$ cat src/rtl/calc_pkg.sv
// Shared calculator types plus the constants and helpers used by the ALU
// arbiter and its tag FIFO.
package calc_pkg;

  typedef logic [15:0] num_t;

  typedef enum logic [1:0] {
    OP_ADD = 2'd0,
    OP_SUB = 2'd1,
    OP_AND = 2'd2,
    OP_OR  = 2'd3
  } op_t;

  localparam int NumAluRequesters  = 2;
  localparam int MaxAluOutstanding = 2;

  typedef logic [$clog2(NumAluRequesters)-1:0] req_id_t;

  // Index width that never collapses to zero bits, so a 1-entry structure
  // still gets a legal 1-bit pointer.
  function automatic int idx_width(input int n);
    return (n > 1) ? $clog2(n) : 1;
  endfunction

endpackage

$ cat src/rtl/alu_arbiter_checker.sv
// Protocol checks for the ALU arbiter: a locked requester must keep its
// request raised, and at most one requester is acknowledged per cycle.
module alu_arbiter_checker #(
  parameter int NumReq = 2,
  parameter int IdxW   = 1
) (
  input logic              clk_i,
  input logic              rst_ni,
  input logic              lock_i,
  input logic [IdxW-1:0]   lock_idx_i,
  input logic [NumReq-1:0] req_valid_i,
  input logic [NumReq-1:0] req_ready_i
);

  a_locked_req_held: assert property (
    @(posedge clk_i) disable iff (!rst_ni) lock_i |-> req_valid_i[lock_idx_i]
  ) else $error("locked requester dropped req_valid_i");

  a_single_ready: assert property (
    @(posedge clk_i) disable iff (!rst_ni) $onehot0(req_ready_i)
  ) else $error("more than one req_ready_o bit set");

endmodule

$ cat src/rtl/tag_fifo.sv
// Small in-order FIFO holding the requester tag of every accepted ALU
// operation whose result has not yet come back.
module tag_fifo
  import calc_pkg::*;
#(
  parameter int Depth = 2,
  parameter int Width = 1
) (
  input  logic             clk_i,
  input  logic             rst_ni,
  input  logic             push_i,
  input  logic [Width-1:0] data_i,
  input  logic             pop_i,
  output logic             full_o,
  output logic             empty_o,
  output logic [Width-1:0] head_o
);

  localparam int PtrW = idx_width(Depth);
  localparam int CntW = $clog2(Depth + 1);

  logic [Width-1:0] mem_r [Depth];
  logic [PtrW-1:0]  wr_ptr_r;
  logic [PtrW-1:0]  rd_ptr_r;
  logic [CntW-1:0]  count_r;
  logic             do_push_s;
  logic             do_pop_s;

  // Pointers wrap at Depth, which need not be a power of two.
  function automatic logic [PtrW-1:0] next_ptr(input logic [PtrW-1:0] p);
    if (p == PtrW'(Depth - 1)) begin
      return {PtrW{1'b0}};
    end else begin
      return p + PtrW'(1);
    end
  endfunction

  assign full_o    = (count_r == CntW'(Depth));
  assign empty_o   = (count_r == {CntW{1'b0}});
  assign head_o    = mem_r[rd_ptr_r];
  assign do_push_s = push_i & ~full_o;
  assign do_pop_s  = pop_i & ~empty_o;

  // Storage, pointer and occupancy update; push and pop together keep the count.
  always_ff @(posedge clk_i or negedge rst_ni) begin
    if (!rst_ni) begin
      for (int i = 0; i < Depth; i++) begin
        mem_r[i] <= {Width{1'b0}};
      end
      wr_ptr_r <= {PtrW{1'b0}};
      rd_ptr_r <= {PtrW{1'b0}};
      count_r  <= {CntW{1'b0}};
    end else begin
      if (do_push_s) begin
        mem_r[wr_ptr_r] <= data_i;
        wr_ptr_r        <= next_ptr(wr_ptr_r);
      end
      if (do_pop_s) begin
        rd_ptr_r <= next_ptr(rd_ptr_r);
      end
      case ({do_push_s, do_pop_s})
        2'b10:   count_r <= count_r + CntW'(1);
        2'b01:   count_r <= count_r - CntW'(1);
        default: count_r <= count_r;
      endcase
    end
  end

endmodule

$ cat src/rtl/alu_arbiter.sv
// Round-robin arbiter sharing one ALU between NumReq requesters. Requests
// pass through combinationally; a tag FIFO remembers who issued each
// accepted operation so results are routed back in acceptance order.
module alu_arbiter
  import calc_pkg::*;
#(
  parameter int NumReq         = NumAluRequesters,
  parameter int MaxOutstanding = MaxAluOutstanding
) (
  input  logic                    clk_i,
  input  logic                    rst_ni,
  input  num_t [NumReq-1:0]       req_left_i,
  input  num_t [NumReq-1:0]       req_right_i,
  input  op_t  [NumReq-1:0]       req_op_i,
  input  logic [NumReq-1:0]       req_valid_i,
  output logic [NumReq-1:0]       req_ready_o,
  output num_t                    rsp_result_o,
  output logic [NumReq-1:0]       rsp_valid_o,
  input  logic [NumReq-1:0]       rsp_ready_i,
  output num_t                    alu_left_o,
  output num_t                    alu_right_o,
  output op_t                     alu_op_o,
  output logic                    alu_in_valid_o,
  input  logic                    alu_in_ready_i,
  input  num_t                    alu_result_i,
  input  logic                    alu_out_valid_i,
  output logic                    alu_out_ready_o
);

  localparam int IdxW = idx_width(NumReq);
  typedef logic [IdxW-1:0] idx_t;

  idx_t rr_r;
  logic lock_r;
  idx_t lock_idx_r;

  idx_t grant_s;
  idx_t rr_next_s;
  idx_t head_s;
  logic accept_s;
  logic pop_s;
  logic tag_full_s;
  logic tag_empty_s;

  // Pick the requester: the locked one while stalled, otherwise the first
  // valid requester at or after the round-robin pointer.
  always_comb begin
    logic [IdxW:0] sum_s;
    idx_t          cand_s;
    logic          found_s;
    grant_s = rr_r;
    found_s = 1'b0;
    sum_s   = {(IdxW+1){1'b0}};
    cand_s  = {IdxW{1'b0}};
    if (lock_r) begin
      grant_s = lock_idx_r;
    end else begin
      for (int i = 0; i < NumReq; i++) begin
        sum_s = {1'b0, rr_r} + (IdxW+1)'(i);
        if (sum_s >= (IdxW+1)'(NumReq)) begin
          sum_s = sum_s - (IdxW+1)'(NumReq);
        end else begin
          sum_s = sum_s;
        end
        cand_s = sum_s[IdxW-1:0];
        if (!found_s && req_valid_i[cand_s]) begin
          grant_s = cand_s;
          found_s = 1'b1;
        end else begin
          found_s = found_s;
        end
      end
    end
  end

  // Forward the granted operands and handshake; nothing issues while the tag
  // FIFO is full or reset is held.
  always_comb begin
    alu_left_o     = req_left_i[grant_s];
    alu_right_o    = req_right_i[grant_s];
    alu_op_o       = req_op_i[grant_s];
    alu_in_valid_o = rst_ni & (|req_valid_i) & ~tag_full_s;
    accept_s       = alu_in_valid_o & alu_in_ready_i;
    req_ready_o    = {NumReq{1'b0}};
    req_ready_o[grant_s] = accept_s;
    if (grant_s == idx_t'(NumReq - 1)) begin
      rr_next_s = {IdxW{1'b0}};
    end else begin
      rr_next_s = grant_s + idx_t'(1);
    end
  end

  // Route the ALU result to whoever owns the oldest outstanding tag.
  always_comb begin
    rsp_valid_o         = {NumReq{1'b0}};
    rsp_valid_o[head_s] = alu_out_valid_i & ~tag_empty_s;
    alu_out_ready_o     = rsp_ready_i[head_s] & ~tag_empty_s;
    pop_s               = alu_out_valid_i & alu_out_ready_o;
  end

  assign rsp_result_o = alu_result_i;

  // Round-robin pointer advance and grant lock across ALU backpressure.
  always_ff @(posedge clk_i or negedge rst_ni) begin
    if (!rst_ni) begin
      rr_r       <= {IdxW{1'b0}};
      lock_r     <= 1'b0;
      lock_idx_r <= {IdxW{1'b0}};
    end else if (accept_s) begin
      rr_r   <= rr_next_s;
      lock_r <= 1'b0;
    end else if (alu_in_valid_o) begin
      lock_r     <= 1'b1;
      lock_idx_r <= grant_s;
    end
  end

  tag_fifo #(
    .Depth (MaxOutstanding),
    .Width (IdxW)
  ) u_tag_fifo (
    .clk_i   (clk_i),
    .rst_ni  (rst_ni),
    .push_i  (accept_s),
    .data_i  (grant_s),
    .pop_i   (pop_s),
    .full_o  (tag_full_s),
    .empty_o (tag_empty_s),
    .head_o  (head_s)
  );

  alu_arbiter_checker #(
    .NumReq (NumReq),
    .IdxW   (IdxW)
  ) u_checker (
    .clk_i       (clk_i),
    .rst_ni      (rst_ni),
    .lock_i      (lock_r),
    .lock_idx_i  (lock_idx_r),
    .req_valid_i (req_valid_i),
    .req_ready_i (req_ready_o)
  );

endmodule

$ cat config.mk
export PLATFORM = asap7
export DESIGN_NAME = alu_arbiter
export DESIGN_NICKNAME = d
export VERILOG_FILES = /design/src/rtl/calc_pkg.sv /design/src/rtl/alu_arbiter_checker.sv /design/src/rtl/tag_fifo.sv /design/src/rtl/alu_arbiter.sv
export SDC_FILE = /design/constraint.sdc
export NUM_CORES = 1
export LEC_CHECK = 0
export ABC_AREA = 1
export BUFFER_PORTS_ARGS = -buffer_cell BUFx2_ASAP7_75t_R
export CORE_AREA = 1 1 9.3 9.5
export CORNER = BC
export CTS_CLUSTER_SIZE = 14
export DETAILED_ROUTE_END_ITERATION = 7
export DIE_AREA = 0 0 10.3 10.5
export GPL_TIMING_DRIVEN = 0
export PLACE_DENSITY_LB_ADDON = 0.25
export SKIP_CTS_REPAIR_TIMING = 1
export SYNTH_ARGS = -nofsm -noshare
export SYNTH_HDL_FRONTEND = slang
export SYNTH_HIERARCHICAL = 1
export SYNTH_MINIMUM_KEEP_SIZE = 0
export SYNTH_SLANG_ARGS = --single-unit
$ cat constraint.sdc
# times in ps, capacitances in fF
create_clock -name clk_i -period 200 [get_ports clk_i]
set_input_delay 60 -clock clk_i [delete_from_list [all_inputs] [get_ports clk_i]]
set_output_delay 60 -clock clk_i [all_outputs]
set_load 0.5 [all_outputs]
Yosys cells after proc, flatten, opt, wreduce, memory -nomap -nowiden
Cells that the tools add are included.

Reduce and logical (&&, ||, !) cells: 10. Equality and inequality tests: 3. Mux-type cells: 37. Order comparisons: 11. Add/sub/neg operators: 8. Bitwise operators: 15.

Operators by type and width (number): $mux W16 (4); $mux W1 (26); $and A1 B1 Y1 (8); $lt A1 B2 Y1 const B (4); $ge A2 B2 Y1 const B (3); $and A2 B2 Y2 (2); $eq A2 B2 Y1 const B (2); $logic_and A1 B1 Y1 (4); $mux W2 (2); $not A1 Y2 (2); $pmux W2 S2 (1); $reduce_bool A2 Y1 (2); $add A1 B1 Y1 const B (3); $demux W1 S1 (3); $not A1 Y1 (3); $add A1 B1 Y2 const B (1); $add A2 B1 Y2 const B (1); $bwmux W2 (1); $eq A2 B1 Y1 const B (1); $ge A1 B1 Y1 const B (2); $ge A1 B2 Y1 const B (1); $logic_not A2 Y1 (1); $lt A2 B1 Y1 const B (1); $reduce_and A2 Y1 (1); other kinds (4) (5).

Register bits after elaboration: 9.

Depth between registers and ports, before layout
Gate-level depths: netlist of the first run.

Depth after elaboration: 16. Depth in mapped cells: 10.

Hierarchy
Netlist of the first run, hierarchy kept.

By module, submodules not included: alu_arbiter (times used 1, cells an instance 167, area each 20.193 um^2, seq. area each 1.137 um^2); tag_fifo (times used 1, cells an instance 40, area each 5.774 um^2, seq. area each 2.274 um^2).

Worst setup path before layout of the first run
No wires, ideal clock.

Path kind: input-to-output. Start point: input port req_valid_i[1]. End point: output port alu_left_o[0]. Stages on the path: 7. Data arrival time: 144.9 ps. Required time: 140.0 ps. Slack: -4.9 ps. Path buffers: 2. Cells stage by stage: INVx1 AOI21x1 OAI21x1 BUFx6f BUFx12f NAND2x2 NAND2x2.

Word-level cells in the longest chain between the ends: 10.

RTL lines: start, declared (line alu_arbiter.sv:15) `input logic [NumReq-1:0] req_valid_i,`; $mux W1 (implied by the code) (2 in a row) (line alu_arbiter.sv:66) `if (!found_s && req_valid_i[cand_s]) begin`; $mux W1 (line alu_arbiter.sv:66); $mux W1 (line alu_arbiter.sv:55) `if (lock_r) begin`; $logic_not A1 Y1 (line alu_arbiter.sv:66); $logic_and A1 B1 Y1 (line alu_arbiter.sv:66); $mux W1 * (line alu_arbiter.sv:66); $mux W1 * (line alu_arbiter.sv:55); $mux W16 (implied by the code) * (2 in a row) (line alu_arbiter.sv:79) `alu_left_o = req_left_i[grant_s];`; end, declared (line alu_arbiter.sv:20) `output num_t alu_left_o,`.

Mark *: on every way between the ends. The rest lies on a longest branch, timed or not. The select of a mux whose other input is x is not followed.

Worst setup path in the final report of the first run
Start point: register lock_r. End point: output port alu_left_o[10].

Word-level cells in the longest chain between the ends: 3.

RTL lines: start, declared (line alu_arbiter.sv:34) `logic lock_r;`; start signal, assigned (line alu_arbiter.sv:107) `lock_r <= 1'b0;`; start signal, assigned (line alu_arbiter.sv:111) `lock_r <= 1'b0;`; start signal, assigned (line alu_arbiter.sv:113) `lock_r <= 1'b1;`; $mux W1 (line alu_arbiter.sv:55); $mux W16 (implied by the code) (2 in a row) (line alu_arbiter.sv:79).

No other way between the ends. The select of a mux whose other input is x is not followed.

==> run summary, run 1 <==
The logs give 28 ps for the clock latency on the worst-skew pair and 539 um for the detailed-placement wirelength estimate. The floorplan step defined a core boundary enclosing 69.2 sq um. Setup violations remaining at the end of the flow were counted as 40. For the number of endpoints with negative hold slack in the final report, the log shows 0. After clock tree synthesis, the clock-pin slew on the worst setup and hold paths is 13 ps. The detailed router finished its first iteration with 7 violations. The finished cells cover 40.6 sq um. TritonCTS built the clock tree. The final reports fail on negative setup slack. Hold slack: 29.2 ps. The logs give 0 for the post-route antenna net violation count and 24 for the distinct cell type count after synthesis. Each instance of the synthesized netlist takes up on average 0.125 sq um. Data on the critical path arrives at its endpoint at 191 ps. The number of global-route vias before repair is 2191.

For the total grt overflow, the log shows 0. After detailed routing, the average wire length per cell comes to 1.45 um. The data required time of the worst path was 140 ps; the fraction of final layout cells with drive strength greater than 1 was 74.1%. In this run the critical register-to-register path is captured at u_tag_fifo/rd_ptr_r. Max-slew violation total from the final report: 0.

After floorplanning, the core was divided into 31 placement rows. The tools report the wire length of the first global-routing pass as 978 um. The tools report the largest net degree at the start of global routing as 12. The number of register bits inferred by synthesis works out to 9.

The clock passes through at most 2 buffers. For this design, the slowest cell found on the critical path is DFFASRHQNx1_ASAP7_75t_R. For this block, the routed nets add up to 627 um of wire. The H-tree level count was 1; the DRC violations left was 0. The synthesized design spends more area on one cell type than any other, namely NAND2x2_ASAP7_75t_R. Global routing consumed, over all layers together, 6.73% of the routing resources. Power spread over the standard cell area amounts to 37800 nW/um^2. The detailed-route vias per instance works out to 5.12. The critical path contains buffers and inverters numbering 5 combined. The global placer's final weighted congestion is 0.511, and the delay contributed by the slowest stage of the critical path is 46 ps.

After synthesis, the largest area contributor takes up 36.5% of total cell area. During I/O placement, the number of pins put on the boundary was 148. The achievable clock frequency was 3.99 GHz; the total CTS buffers was 3. The final net count was 464. The tools report the kind of start point of the critical path as a flip-flop. Measured in cells, the most critical reg-to-reg path has a length of 9.

For the headroom to the max-slew limit, the log shows 86.4%. After detailed placement, the total cell area comes to 37.6 sq um. The die width works out to 10.3 um. The signal on the critical path passes through BUFx3 -> NOR2x2 -> INVx2 -> OAI21x1 -> BUFx6f -> BUFx12f -> NAND2x2 -> NAND2x2 -> BUFx3. The tools report the effective utilization at floorplan as 37.6%.

The clock drives 9 sinks. The final clock period utilization by the worst path was 125%; the via count was 2218. The worst setup slack after layout is -50.9 ps, and the first-pass detailed-route iteration total is 2. STA classifies the critical path endpoint as an output port. Transition time at the pin with the least slew margin: 43.5 ps.

IR analysis of the VDD net gives a maximum drop of 7.13 mV. The area added between synthesis and finish was 56.2%. The capture point of the critical path was alu_left_o[10]. By area the synthesized netlist is led by NAND2x2_ASAP7_75t_R 36%, NAND2x1_ASAP7_75t_R 15%, DFFASRHQNx1_ASAP7_75t_R 13%.

The flow ran to the end, but the final reports show violations. From bottom edge to top edge, the die measures 10.5 um. Yosys printed 33 warnings. The repair_antennas step left the layout with diodes totalling 0. The critical path's top delay family is buffers and inverters. The number of buffers added on ports came out at 131. The shortest clock period the worst path allows after layout is 251 ps, and the total of max-cap violations is 0. The final core utilization came out at 58.7%. Summing every instance area after synthesis gives 26.0 sq um.

The critical path is of the flip-flop to output port type. The CTS root buffer is BUFx2_ASAP7_75t_R. Setup repair after global routing could not meet its margin everywhere. Counting buffers and inverters, the worst setup path is 9 cells deep. Setup slack on the worst reg-to-reg path comes out at 3 ps. For the final database, setup skew stands at 1.31 ps. Synthesis produced a netlist whose cell count is 207. The portion of the post-synthesis area used by sequential elements was 13.1%. In this run the worst setup path begins at lock_r. The analysis attributes to cell leakage a power of 27.9 nW.

The worst register-to-register path begins at u_tag_fifo/rd_ptr_r. The die covers 108 sq um. The critical-path maximum fanout came out at 10. The type of the most critical hold path was primary input to async pin.
[area by class of cell]
class,count,area [sq um]
Clock buffer,4,0.292
Sequential cell,9,3.41
Multi-Input combinational cell,150,18.3
Inverter,20,1.14
Fill cell,385,28.6
Tie cell,9,0.394
Timing Repair Buffer,153,11.9
Tap cell,62,1.81
Buffer,26,3.32
[per-stage QoR]
step	setup TNS, ps	cells	total power [mW]	setup slack (ps)
2_1_floorplan	-55.2	214	1.06	-2.26
3_3_place_gp	-1259	407	1.32	-39.6
3_5_place_dp	-1292	407	1.32	-40.8
4_1_cts	-1910	411	1.37	-55.8
5_1_grt	-2054	433	1.60	-58.1
6_report	-1766	433	1.53	-50.9
[worst min-delay path by stage]
stage                     depth (start not counted)                 from                   to  slack (ps)
after floorplan                                   0               rst_ni           lock_idx_r          43
after global placement                            3           lock_idx_r           lock_idx_r          47
after detailed placement                          3  u_tag_fifo/mem_r[1]  u_tag_fifo/mem_r[1]          48
after CTS                                         1               rst_ni  u_tag_fifo/rd_ptr_r          30
after global routing                              1               rst_ni  u_tag_fifo/wr_ptr_r          30
final                                             1               rst_ni  u_tag_fifo/rd_ptr_r          29
[logic make-up (layout without fill, tap and decap cells)]
family / Yosys count / in the layout / synth area share [%]
other: 2 / 9 / 0.337
buffers and inverters: 46 / 203 / 17.0
AND/OR/NAND/NOR: 127 / 127 / 59.1
AO/OA/AOI/OAI: 21 / 21 / 9.15
flip-flops: 9 / 9 / 13.1
XOR/XNOR: 2 / 2 / 1.29
[placed cells by master, fill, tap and decap left out, types with 3 or more instances in the layout]
cell / synthesis / final
NAND2x2_ASAP7_75t_R: 65 / 67
BUFx6f_ASAP7_75t_R: 4 / 6
DFFASRHQNx1_ASAP7_75t_R: 9 / 9
BUFx2_ASAP7_75t_R: 16 / 132
BUFx12f_ASAP7_75t_R: 6 / 6
INVx2_ASAP7_75t_R: 6 / 10
TIEHIx1_ASAP7_75t_R: 2 / 9
NAND2x1_ASAP7_75t_R: 44 / 42
OAI21x1_ASAP7_75t_R: 11 / 11
AOI21x1_ASAP7_75t_R: 7 / 7
INVx1_ASAP7_75t_R: 11 / 7
BUFx3_ASAP7_75t_R: 0 / 38
NOR2x2_ASAP7_75t_R: 4 / 4
AND2x4_ASAP7_75t_R: 1 / 3
NOR2x1_ASAP7_75t_R: 4 / 4
[cells in the mapped netlist]
| master | count |
|---|---|
| XOR2x2_ASAP7_75t_R | 1 |
| NAND2x2_ASAP7_75t_R | 65 |
| AND2x4_ASAP7_75t_R | 1 |
| INVx1_ASAP7_75t_R | 11 |
| INVx2_ASAP7_75t_R | 6 |
| NOR2x2_ASAP7_75t_R | 4 |
| OA21x2_ASAP7_75t_R | 1 |
| NAND3x1_ASAP7_75t_R | 2 |
| OAI21x1_ASAP7_75t_R | 11 |
| BUFx12f_ASAP7_75t_R | 6 |
| NOR2x1_ASAP7_75t_R | 4 |
| BUFx2_ASAP7_75t_R | 16 |
| TIEHIx1_ASAP7_75t_R | 2 |
| NAND2x1_ASAP7_75t_R | 44 |
| INVx3_ASAP7_75t_R | 1 |
| INVx4_ASAP7_75t_R | 2 |
| DFFASRHQNx1_ASAP7_75t_R | 9 |
| BUFx6f_ASAP7_75t_R | 4 |
| OR3x2_ASAP7_75t_R | 1 |
| AND2x2_ASAP7_75t_R | 4 |
| XOR2x1_ASAP7_75t_R | 1 |
| AO21x1_ASAP7_75t_R | 2 |
| AND3x1_ASAP7_75t_R | 2 |
| AOI21x1_ASAP7_75t_R | 7 |
[routing by layer]
layer / vias up / GRT usage, % / wire [um]
M2: 1041 / 14.0 / 204
M4: 82 / 3.05 / 78
M1: 915 / - / -
M7: - / 0 / 0
M6: 0 / 0 / 0
M3: 180 / 12.1 / 272
M5: 0 / 4.06 / 72
[where the power goes]
group / switching [mW] / internal, mW / total [mW]
Sequential: 0.0276 / 0.114 / 0.141
Combinational: 0.668 / 0.675 / 1.34
Clock: 0.0238 / 0.0264 / 0.0503
[flip-flops by register name, indices dropped and copies added, names as in the netlist]
signal,count
u_tag_fifo/count_r,2
u_tag_fifo/mem_r,2
lock_idx_r,1
lock_r,1
rr_r,1
u_tag_fifo/rd_ptr_r,1
u_tag_fifo/wr_ptr_r,1
Note: power is estimated with default switching activity, not from simulation.
==> run 2, diff against run 1 <==
--- a/config.mk
+++ b/config.mk
@@ -13,8 +13,7 @@
 export DETAILED_ROUTE_END_ITERATION = 7
 export DIE_AREA = 0 0 10.3 10.5
 export GPL_TIMING_DRIVEN = 0
-export PLACE_DENSITY_LB_ADDON = 0.25
-export SKIP_CTS_REPAIR_TIMING = 1
+export PLACE_DENSITY_LB_ADDON = 0.1
 export SYNTH_ARGS = -nofsm -noshare
 export SYNTH_HDL_FRONTEND = slang
 export SYNTH_HIERARCHICAL = 1
==> run 2 against run 1 <==
Against the previous run: the run still ends with negative setup slack unresolved; global-route usage rose by 0.25 points; clock power decreased by 2%; via count rose by 0.77%; worst hold slack gained 0.69 ps; critical path type unchanged; critical endpoint is now alu_right_o[13]; largest cell class unchanged; highest routed layer unchanged.
==> run summary, run 2 (synthesized netlist as in run 1, its figures left out) <==
The internal power summed over all cells came out at 0.948 mW (+16%). The logs give 1.73 mW (+12%) for the overall power and 31 (unchanged) for the cell row count. The clock latency on the worst-skew pair was 28 ps (about the same). The wire length of the first global-routing pass came out at 1010 um (+3.1%). The tools report the CTS root buffer as BUFx2_ASAP7_75t_R. The leakage power summed over all cells is 30.6 nW (+10%), and the count of endpoints failing setup in the final report is 42 (+5.0%). The headroom to the max-slew limit was 86.6% (+0.16 points); the effective utilization at floorplan was 37.6% (unchanged). The logs give 1.35 ps (+0.0390 ps) for the final clock skew and 0 (unchanged) for the number of endpoints with negative hold slack in the final report.

Net switching component of the power: 0.777 mW (+8.1%). The number of non-filler instances in the completed layout was 439 (+1.4%). The die width was 10.3 um (unchanged).

The number of buffers between clock root and the deepest sink is 2 (unchanged). TritonCTS built the clock tree. The number of global-route vias before repair was 2310 (+5.4%); the post-route setup TNS was -1591 ps (+175 ps).

The clock-pin transition on the worst setup and hold timing paths is 13 ps (about the same). For the DRC violations left, the log shows 0 (unchanged). The area of the core is 69.2 sq um (unchanged), and the post-route antenna net violation count is 0 (unchanged). The detailed-route vias per instance was 5.09 (-0.61%); the final net count was 470 (+1.3%).

The number of buffers added on ports was 131 (unchanged); the sequential group share of total power was 8.0% (-1.2 points). The detailed-route wire length per cell was 1.42 um (-2.0%). The global-route usage over all layers came out at 6.98% (+0.25 points). The aggregate routed wire length came out at 623 um (-0.64%). The worst setup path is of the flip-flop to output port kind. The logs give 2 (unchanged) for the first-pass detailed-route iteration total and 62.3% (+3.6 points) for the final core utilization. The critical-path maximum fanout is 8 (-2), and the largest net degree at the start of global routing is 11 (-1). The kind of cell with the highest combined delay along the critical path is buffers and inverters.

The transition time at the pin with the least slew margin was 43.0 ps (-0.509 ps). The total of max-cap violations was 0 (unchanged); the achievable clock frequency was 4.07 GHz (+2.0%). Cell total after placement: 407 (unchanged). The run gives 422 (+9.6%) as the number of fill cells. The fraction of final layout cells with drive strength greater than 1 was 78.5% (+4.4 points). The switching power as a share of total power was 45.1% (-1.8 points). Walking the worst path, the cells encountered are BUFx3 -> INVx3 -> AOI21x1 -> AOI21x1 -> BUFx6f -> BUFx6f -> NAND2x1 -> NAND2x2 -> BUFx2. STA classifies the critical path startpoint as a flip-flop.

The H-tree level count is 1 (unchanged), and the area added between synthesis and finish is 65.9%. The area enclosed by the die boundary came out at 108 sq um (unchanged). The I/O pin count is 148 (unchanged).

The final clock period utilization by the worst path came out at 123% (-2.4 points). The tools report the total CTS buffers as 3 (unchanged). Leaving out fill and tap cells, the most frequent cells in the layout are 125 x BUFx2_ASAP7_75t_R, 81 x NAND2x2_ASAP7_75t_R, 42 x BUFx3_ASAP7_75t_R. For the total grt overflow, the log shows 0 (unchanged). For the max-slew violation total from the final report, the log shows 0 (unchanged). The tools report the part of the power in combinational logic as 89.2% (+1.7 points). Worst setup slack after layout: -46.0 ps (+4.86 ps).

For the global placer's final weighted congestion, the log shows 0.510 (-0.25%). The number of buffer and inverter instances along the worst setup path is 5 (unchanged), and the delay contributed by the slowest stage of the critical path is 43 ps (-3 ps). Setup repair after global routing could not meet its margin everywhere. The detailed-placement wirelength estimate was 523 um (-2.9%). The cell area power density was 40000 nW/um^2 (+5.9%); the clock network fraction of total power was 2.8% (-0.5 points).

The checks that failed: negative setup slack. The tools report the via count as 2235 (+0.77%). The logs give 186 ps (-5 ps) for the worst endpoint data arrival time and 9.62 mV (+35%) for the maximum resistive drop on vdd. The worst slack at placement is -40.8 ps (+0.00750 ps), and the count of antenna diodes in the layout is 0 (unchanged). Leaving out fill and tap cells, the most frequent cell in the layout is BUFx2_ASAP7_75t_R. The slowest stage of the critical path is the DFFASRHQNx1_ASAP7_75t_R cell. The initial DRC count came out at 9 (+2). The worst setup path is captured at an output port. The vertical die dimension works out to 10.5 um (unchanged). Number of clock sinks seen by CTS: 9 (unchanged). In the final layout, the registers with the most flip-flops are u_tag_fifo/count_r x2, u_tag_fifo/mem_r x2.

The type of the most critical hold path is primary input to async pin. The flow ran to the end, but the final reports show violations. The data required time of the worst path was 140 ps (about the same).

Shortest clock period the worst path allows after layout: 246 ps (-4.86 ps).
-- run 2: changes by cell type in the layout (fill, tap and decap cells not counted), sizes merged --
cell,delta
BUF,+6
-- run 2: final timing paths --
path,cells past startpoint,slack [ps],start,endpoint
max in group asynchronous,1,159,rst_ni,u_tag_fifo/count_r[0]
worst min register to register,3,46,u_tag_fifo/mem_r[1],u_tag_fifo/mem_r[1]
worst min-delay path,1,30,rst_ni,u_tag_fifo/rd_ptr_r
worst max-delay path,9,-46,rr_r,alu_right_o[13]
worst max register to register,10,-5,u_tag_fifo/rd_ptr_r,u_tag_fifo/rd_ptr_r
min in group clk_i,3,46,u_tag_fifo/mem_r[1],u_tag_fifo/mem_r[1]
-- run 2: through the flow --
stage               hold slack [ps]  area, sq um
floorplan                      43.1         26.3
global placement               46.3         37.6
detailed placement             45.8         37.6
CTS                            30.5         41.4
global route                   29.6         43.1
finish                         29.9         43.1
-- run 2: area by class of cell --
class                           count  area, sq um  share of cell area (%)
Buffer                             26         3.32                    7.72
Clock buffer                        4        0.292                   0.677
Inverter                           20         1.17                    2.71
Multi-Input combinational cell    150         19.2                    44.5
Sequential cell                     9         3.41                    7.92
Tap cell                           62         1.81                    4.20
Tie cell                            9        0.394                   0.914
Timing Repair Buffer              159         13.5                    31.4
-- run 2: worst reg2reg max path, stage by stage, from the launching register on --
cell and delay (ps):
DFFASRHQNx1_ASAP7_75t_R 47, NOR2x1_ASAP7_75t_R 10, AO21x1_ASAP7_75t_R 21, INVx1_ASAP7_75t_R 10, AND2x2_ASAP7_75t_R 15, OA21x2_ASAP7_75t_R 16, BUFx3_ASAP7_75t_R 12, AND2x4_ASAP7_75t_R 16
INVx2_ASAP7_75t_R 6, AO21x1_ASAP7_75t_R 17, XOR2x2_ASAP7_75t_R 24
-- run 2: routing by layer --
layer | wire length [um] | up-vias | part of all wire [%] | global-route usage (%)
M2 | 216 | 1064 | 35 | 14.8
M3 | 260 | 162 | 42 | 12.0
M4 | 73 | 82 | 12 | 3.75
M7 | 0 | - | 0 | 0
M5 | 73 | 0 | 12 | 4.02
M1 | - | 927 | - | -
M6 | 0 | 0 | 0 | 0
-- run 2: repair_timing --
item / 4_1_cts / 5_1_grt
gates resized for setup: 42 / 31
cloned: 6 / 1
setup buffers: 17 / 5
pin swaps: 7 / 5
hold buffers: 0 / 0
setup endpoints to repair: 42 / 43
-- run 2: power groups by stage --
stage / sequential [mW] / combinational, mW / clock (mW)
after detailed placement: 0.151 / 1.17 / 0
after floorplan: 0.148 / 0.912 / 0
final: 0.138 / 1.54 / 0.0491
after CTS: 0.138 / 1.44 / 0.0499
after global placement: 0.150 / 1.17 / 0
after global routing: 0.140 / 1.60 / 0.0528
==> run 3, diff against run 2 <==
--- a/config.mk
+++ b/config.mk
@@ -7,15 +7,13 @@
 export LEC_CHECK = 0
 export ABC_AREA = 1
 export BUFFER_PORTS_ARGS = -buffer_cell BUFx2_ASAP7_75t_R
-export CORE_AREA = 1 1 9.3 9.5
+export CORE_AREA = 1 1 7.9 8.1
 export CORNER = BC
 export CTS_CLUSTER_SIZE = 14
 export DETAILED_ROUTE_END_ITERATION = 7
-export DIE_AREA = 0 0 10.3 10.5
+export DIE_AREA = 0 0 8.9 9.1
 export GPL_TIMING_DRIVEN = 0
 export PLACE_DENSITY_LB_ADDON = 0.1
 export SYNTH_ARGS = -nofsm -noshare
 export SYNTH_HDL_FRONTEND = slang
-export SYNTH_HIERARCHICAL = 1
-export SYNTH_MINIMUM_KEEP_SIZE = 0
 export SYNTH_SLANG_ARGS = --single-unit
==> constraint.sdc (replaced) <==
# times in ps, capacitances in fF
create_clock -name clk_i -period 240 [get_ports clk_i]
set_input_delay 72 -clock clk_i [delete_from_list [all_inputs] [get_ports clk_i]]
set_output_delay 72 -clock clk_i [all_outputs]
set_load 0.5 [all_outputs]
==> run 3 against run 2 <==
Against the previous run: clock skew about the same; clock power decreased by 15%; the flow still finishes with violations (negative setup slack); design area decreased by 27%; count of clock-buffer cells in the layout unchanged; first-iteration DRC count increased to 2.7 times the previous value; wire length decreased by 10%.
==> run summary, run 3 <==
Traced cell by cell, the critical path runs through BUFx12f -> INVx5 -> OA21x2 -> AOI22x1 -> BUFx6f -> BUFx6f -> AND2x4 -> AO21x1 -> BUFx3. The shortest clock period the worst path allows after layout was 266 ps. Based on the critical path, the design can be clocked at up to 3.76 GHz. The number of global-route vias before repair came out at 1979 (-14%).

The slack of the worst reg-to-reg path was 69 ps (+74 ps). The number of buffers added on ports works out to 131 (unchanged). Leaving out fill and tap cells, the most frequent cell in the layout is BUFx2_ASAP7_75t_R. The flow ran to the end, but the final reports show violations. The post-synthesis instance area came out at 16.6 sq um (-36%). The transition time at the pin with the least slew margin is 40.0 ps (-3.00 ps), and the clock latency on the worst-skew pair is 28 ps (about the same). Worst slack at placement: -41.9 ps (-1.11 ps). The tools report the overall power as 0.874 mW (-49%). First-pass detailed-route iteration total: 3 (+1). The fraction of the mapped netlist area in simple logic gates is 29.5% (-30 points), and the detailed-route wire length per cell is 1.54 um (+8.6%). The cell area power density works out to 28000 nW/um^2 (-30%). The aggregate routed wire length came out at 561 um (-10%).

DFFASRHQNx1_ASAP7_75t_R takes more of the synthesized area than any other cell. The logs give 0 (unchanged) for the max-slew violation total from the final report and 0 (unchanged) for the number of endpoints with negative hold slack in the final report. Tracing the worst setup path back leads to its startpoint at req_valid_i[0]. In this run the clock root is driven by a BUFx2_ASAP7_75t_R. Detailed-route vias per instance: 5.40 (+6.1%). The number of buffers between clock root and the deepest sink was 2 (unchanged).

Average size of a mapped cell: 0.104 sq um (-17%). Cell seen most often among critical-path stages: BUFx6f_ASAP7_75t_R. Number of clock sinks seen by CTS: 9 (unchanged). The leakage power summed over all cells is 20.4 nW (-33%), and the fraction of final layout cells with drive strength greater than 1 is 69.2% (-9.3 points). Post-route antenna net violation count: 0 (unchanged). The run gives 87.5% (+0.94 points) as the headroom to the max-slew limit. The clock-pin transition on the worst setup and hold timing paths is 13 ps (about the same), and the H-tree level count is 1 (unchanged).

The tools report the detailed-placement wirelength estimate as 497 um (-5.0%). In the layout the commonest cells are 130 x BUFx2_ASAP7_75t_R, 37 x AO21x1_ASAP7_75t_R, 31 x BUFx3_ASAP7_75t_R. Cell row count: 26 (-16%). The min-delay analysis places its worst path in the category primary input to async pin.

The run gives 81.0 sq um (-25%) as the area enclosed by the die boundary. The area share of xor/xnor cells in the synthesized design was 5.00% (+3.7 points); the total CTS buffers was 3 (unchanged). The commonest cells after synthesis are 37 x AO21x1_ASAP7_75t_R, 35 x AND2x2_ASAP7_75t_R, 21 x BUFx2_ASAP7_75t_R, 14 x INVx1_ASAP7_75t_R. The logs give 843 um (-16%) for the wire length of the first global-routing pass and 405 (-14%) for the final net count. The worst setup path is captured at an output port. For this design, the slowest cell found on the critical path is BUFx6f_ASAP7_75t_R. The number of register bits inferred by synthesis was 9 (unchanged); the total grt overflow was 0 (unchanged). The total of max-cap violations is 0 (unchanged), and the async set-or-reset flop fraction in the synthesized netlist is 100% (unchanged). The die width works out to 8.90 um (-14%). Worst setup slack after layout: -26.1 ps (+19.9 ps). The tools report the kind of start point of the critical path as a primary input. The largest registers in the layout are u_tag_fifo.count_r x2, u_tag_fifo.mem_r x2. The run gives 1966 (-12%) as the via count.

The adder-cell share of the synthesized area was 0% (unchanged); the cell area after layout was 31.3 sq um (-27%). The DRC violations left came out at 0 (unchanged). The type of the worst setup path is primary input to output port. The start of the worst register-to-register path was u_tag_fifo.rd_ptr_r.

The checks that failed: negative setup slack. For the area of the core, the log shows 48.1 sq um (-30%). The global placer's final weighted congestion was 0.535 (+4.9%); the global-route usage over all layers was 8.24% (+1.3 points).

From synthesis to final layout, the design area changed by 87.9%. The share of the synthesized area in compound gates (AO/OA/AOI/OAI) was 30.1% (+21 points). The tools report the placed standard-cell area as 28.8 sq um (-24%). The effective utilization at floorplan came out at 34.6% (-3.0 points).

The tools report the portion of the post-synthesis area used by sequential elements as 20.5% (+7.4 points). The vertical die dimension is 9.10 um (-13%), and the distinct cell type count after synthesis is 20 (-17%). The run gives 160 (-23%) as the post-synthesis cell count.

The post-route setup TNS was -815 ps (+776 ps). Delay contributed by the slowest stage of the critical path: 20 ps (-23 ps). The final clock period utilization by the worst path is 111%. The run gives 0 (unchanged) as the count of antenna diodes in the layout. Most used standard cell by instance count after synthesis: AO21x1_ASAP7_75t_R.

The tools report the I/O pin count as 148 (unchanged). Final clock skew: 1.39 ps (+0.0349 ps). The combinational family with the most area after synthesis is compound AO/OA/AOI/OAI gates. By area the synthesized netlist is led by DFFASRHQNx1_ASAP7_75t_R 21%, AO21x1_ASAP7_75t_R 19%, AND2x2_ASAP7_75t_R 18%. The run gives 36 (-14%) as the count of endpoints failing setup in the final report. Data required time of the worst path: 168 ps (+28 ps). The run gives 5.50 mV (-43%) as the maximum resistive drop on vdd. TritonCTS built the clock tree. The tools report the largest net degree at the start of global routing as 11 (unchanged).

Setup repair after global routing could not meet its margin everywhere. The main flop type after synthesis was DFFASRHQNx1_ASAP7_75t_R. The warning count from the yosys run is 1 (-97%), and the critical-path maximum fanout is 5 (-3). The tools report the worst endpoint data arrival time as 194 ps (+8 ps). The share of Yosys cell area claimed by the top area cell type is 20.5% (-16 points). For the initial DRC count, the log shows 24 (+15).
[run 3: what timing repair did]
action	in CTS	in global routing
pin swaps	6	8
setup endpoints to repair	36	37
setup buffers	6	2
gates cloned	1	0
gates resized for setup	36	8
hold buffers	0	0
[run 3: worst paths after layout]
path	to	depth (start not counted)
max in group asynchronous	u_tag_fifo.mem_r[0]	1
min in group clk_i	lock_idx_r	2
worst min-delay path	u_tag_fifo.count_r[1]	1
worst min register to register	lock_idx_r	2
worst max-delay path	alu_right_o[11]	9
worst max register to register	u_tag_fifo.count_r[1]	7
[run 3: where the power goes]
part | leakage, nW | switching, mW | internal (mW) | total (mW)
sequential | 1.04 | 0.0273 | 0.0957 | 0.123
combinational | 19.2 | 0.283 | 0.427 | 0.710
clock | 0.174 | 0.0194 | 0.0220 | 0.0415
total | 20.4 | 0.329 | 0.545 | 0.874
[run 3: through the flow]
stage / hold WS (ps) / cells / util [%]
2_1_floorplan: 48.7 / 168 / -
5_1_grt: 37.6 / 364 / 64.9
4_1_cts: 38.3 / 362 / 64.0
6_report: 37.8 / 364 / 64.9
3_3_place_gp: 50.0 / 351 / 59.7
3_5_place_dp: 50.0 / 351 / 59.7
[run 3: cells by family (layout without fill, tap and decap cells)]
kind of cell           count (synthesis)  after routing
AO/OA/AOI/OAI                         52             52
flip-flops                             9              9
other                                  1              9
AND/OR/NAND/NOR                       54             54
buffers and inverters                 39            183
XOR/XNOR                               5              5
[run 3: area by class of cell]
type,instances,area (sq um)
timing repair buffer,140,11.1
tie,9,0.394
clock buffer,4,0.292
multi-input combinational,111,11.7
tap,52,1.52
buffer,23,2.03
inverter,16,0.816
fill,308,16.9
sequential,9,3.41
[run 3: metal layers]
| layer | track usage [%] | wire length, um | vias to the layer above |
|---|---|---|---|
| M7 | 0 | 0 | - |
| M6 | 0 | 0 | 0 |
| M5 | 6.70 | 99 | 0 |
| M4 | 3.96 | 95 | 104 |
| M3 | 14.9 | 209 | 187 |
| M2 | 15.4 | 158 | 889 |
| M1 | - | - | 786 |
[run 3: worst max-delay path: cells and delay by family]
kind / cells / cell delay (ps)
buffers and inverters: 5 / 62
AOI/OAI and AO/OA: 3 / 44
and+or+nand+nor: 1 / 13
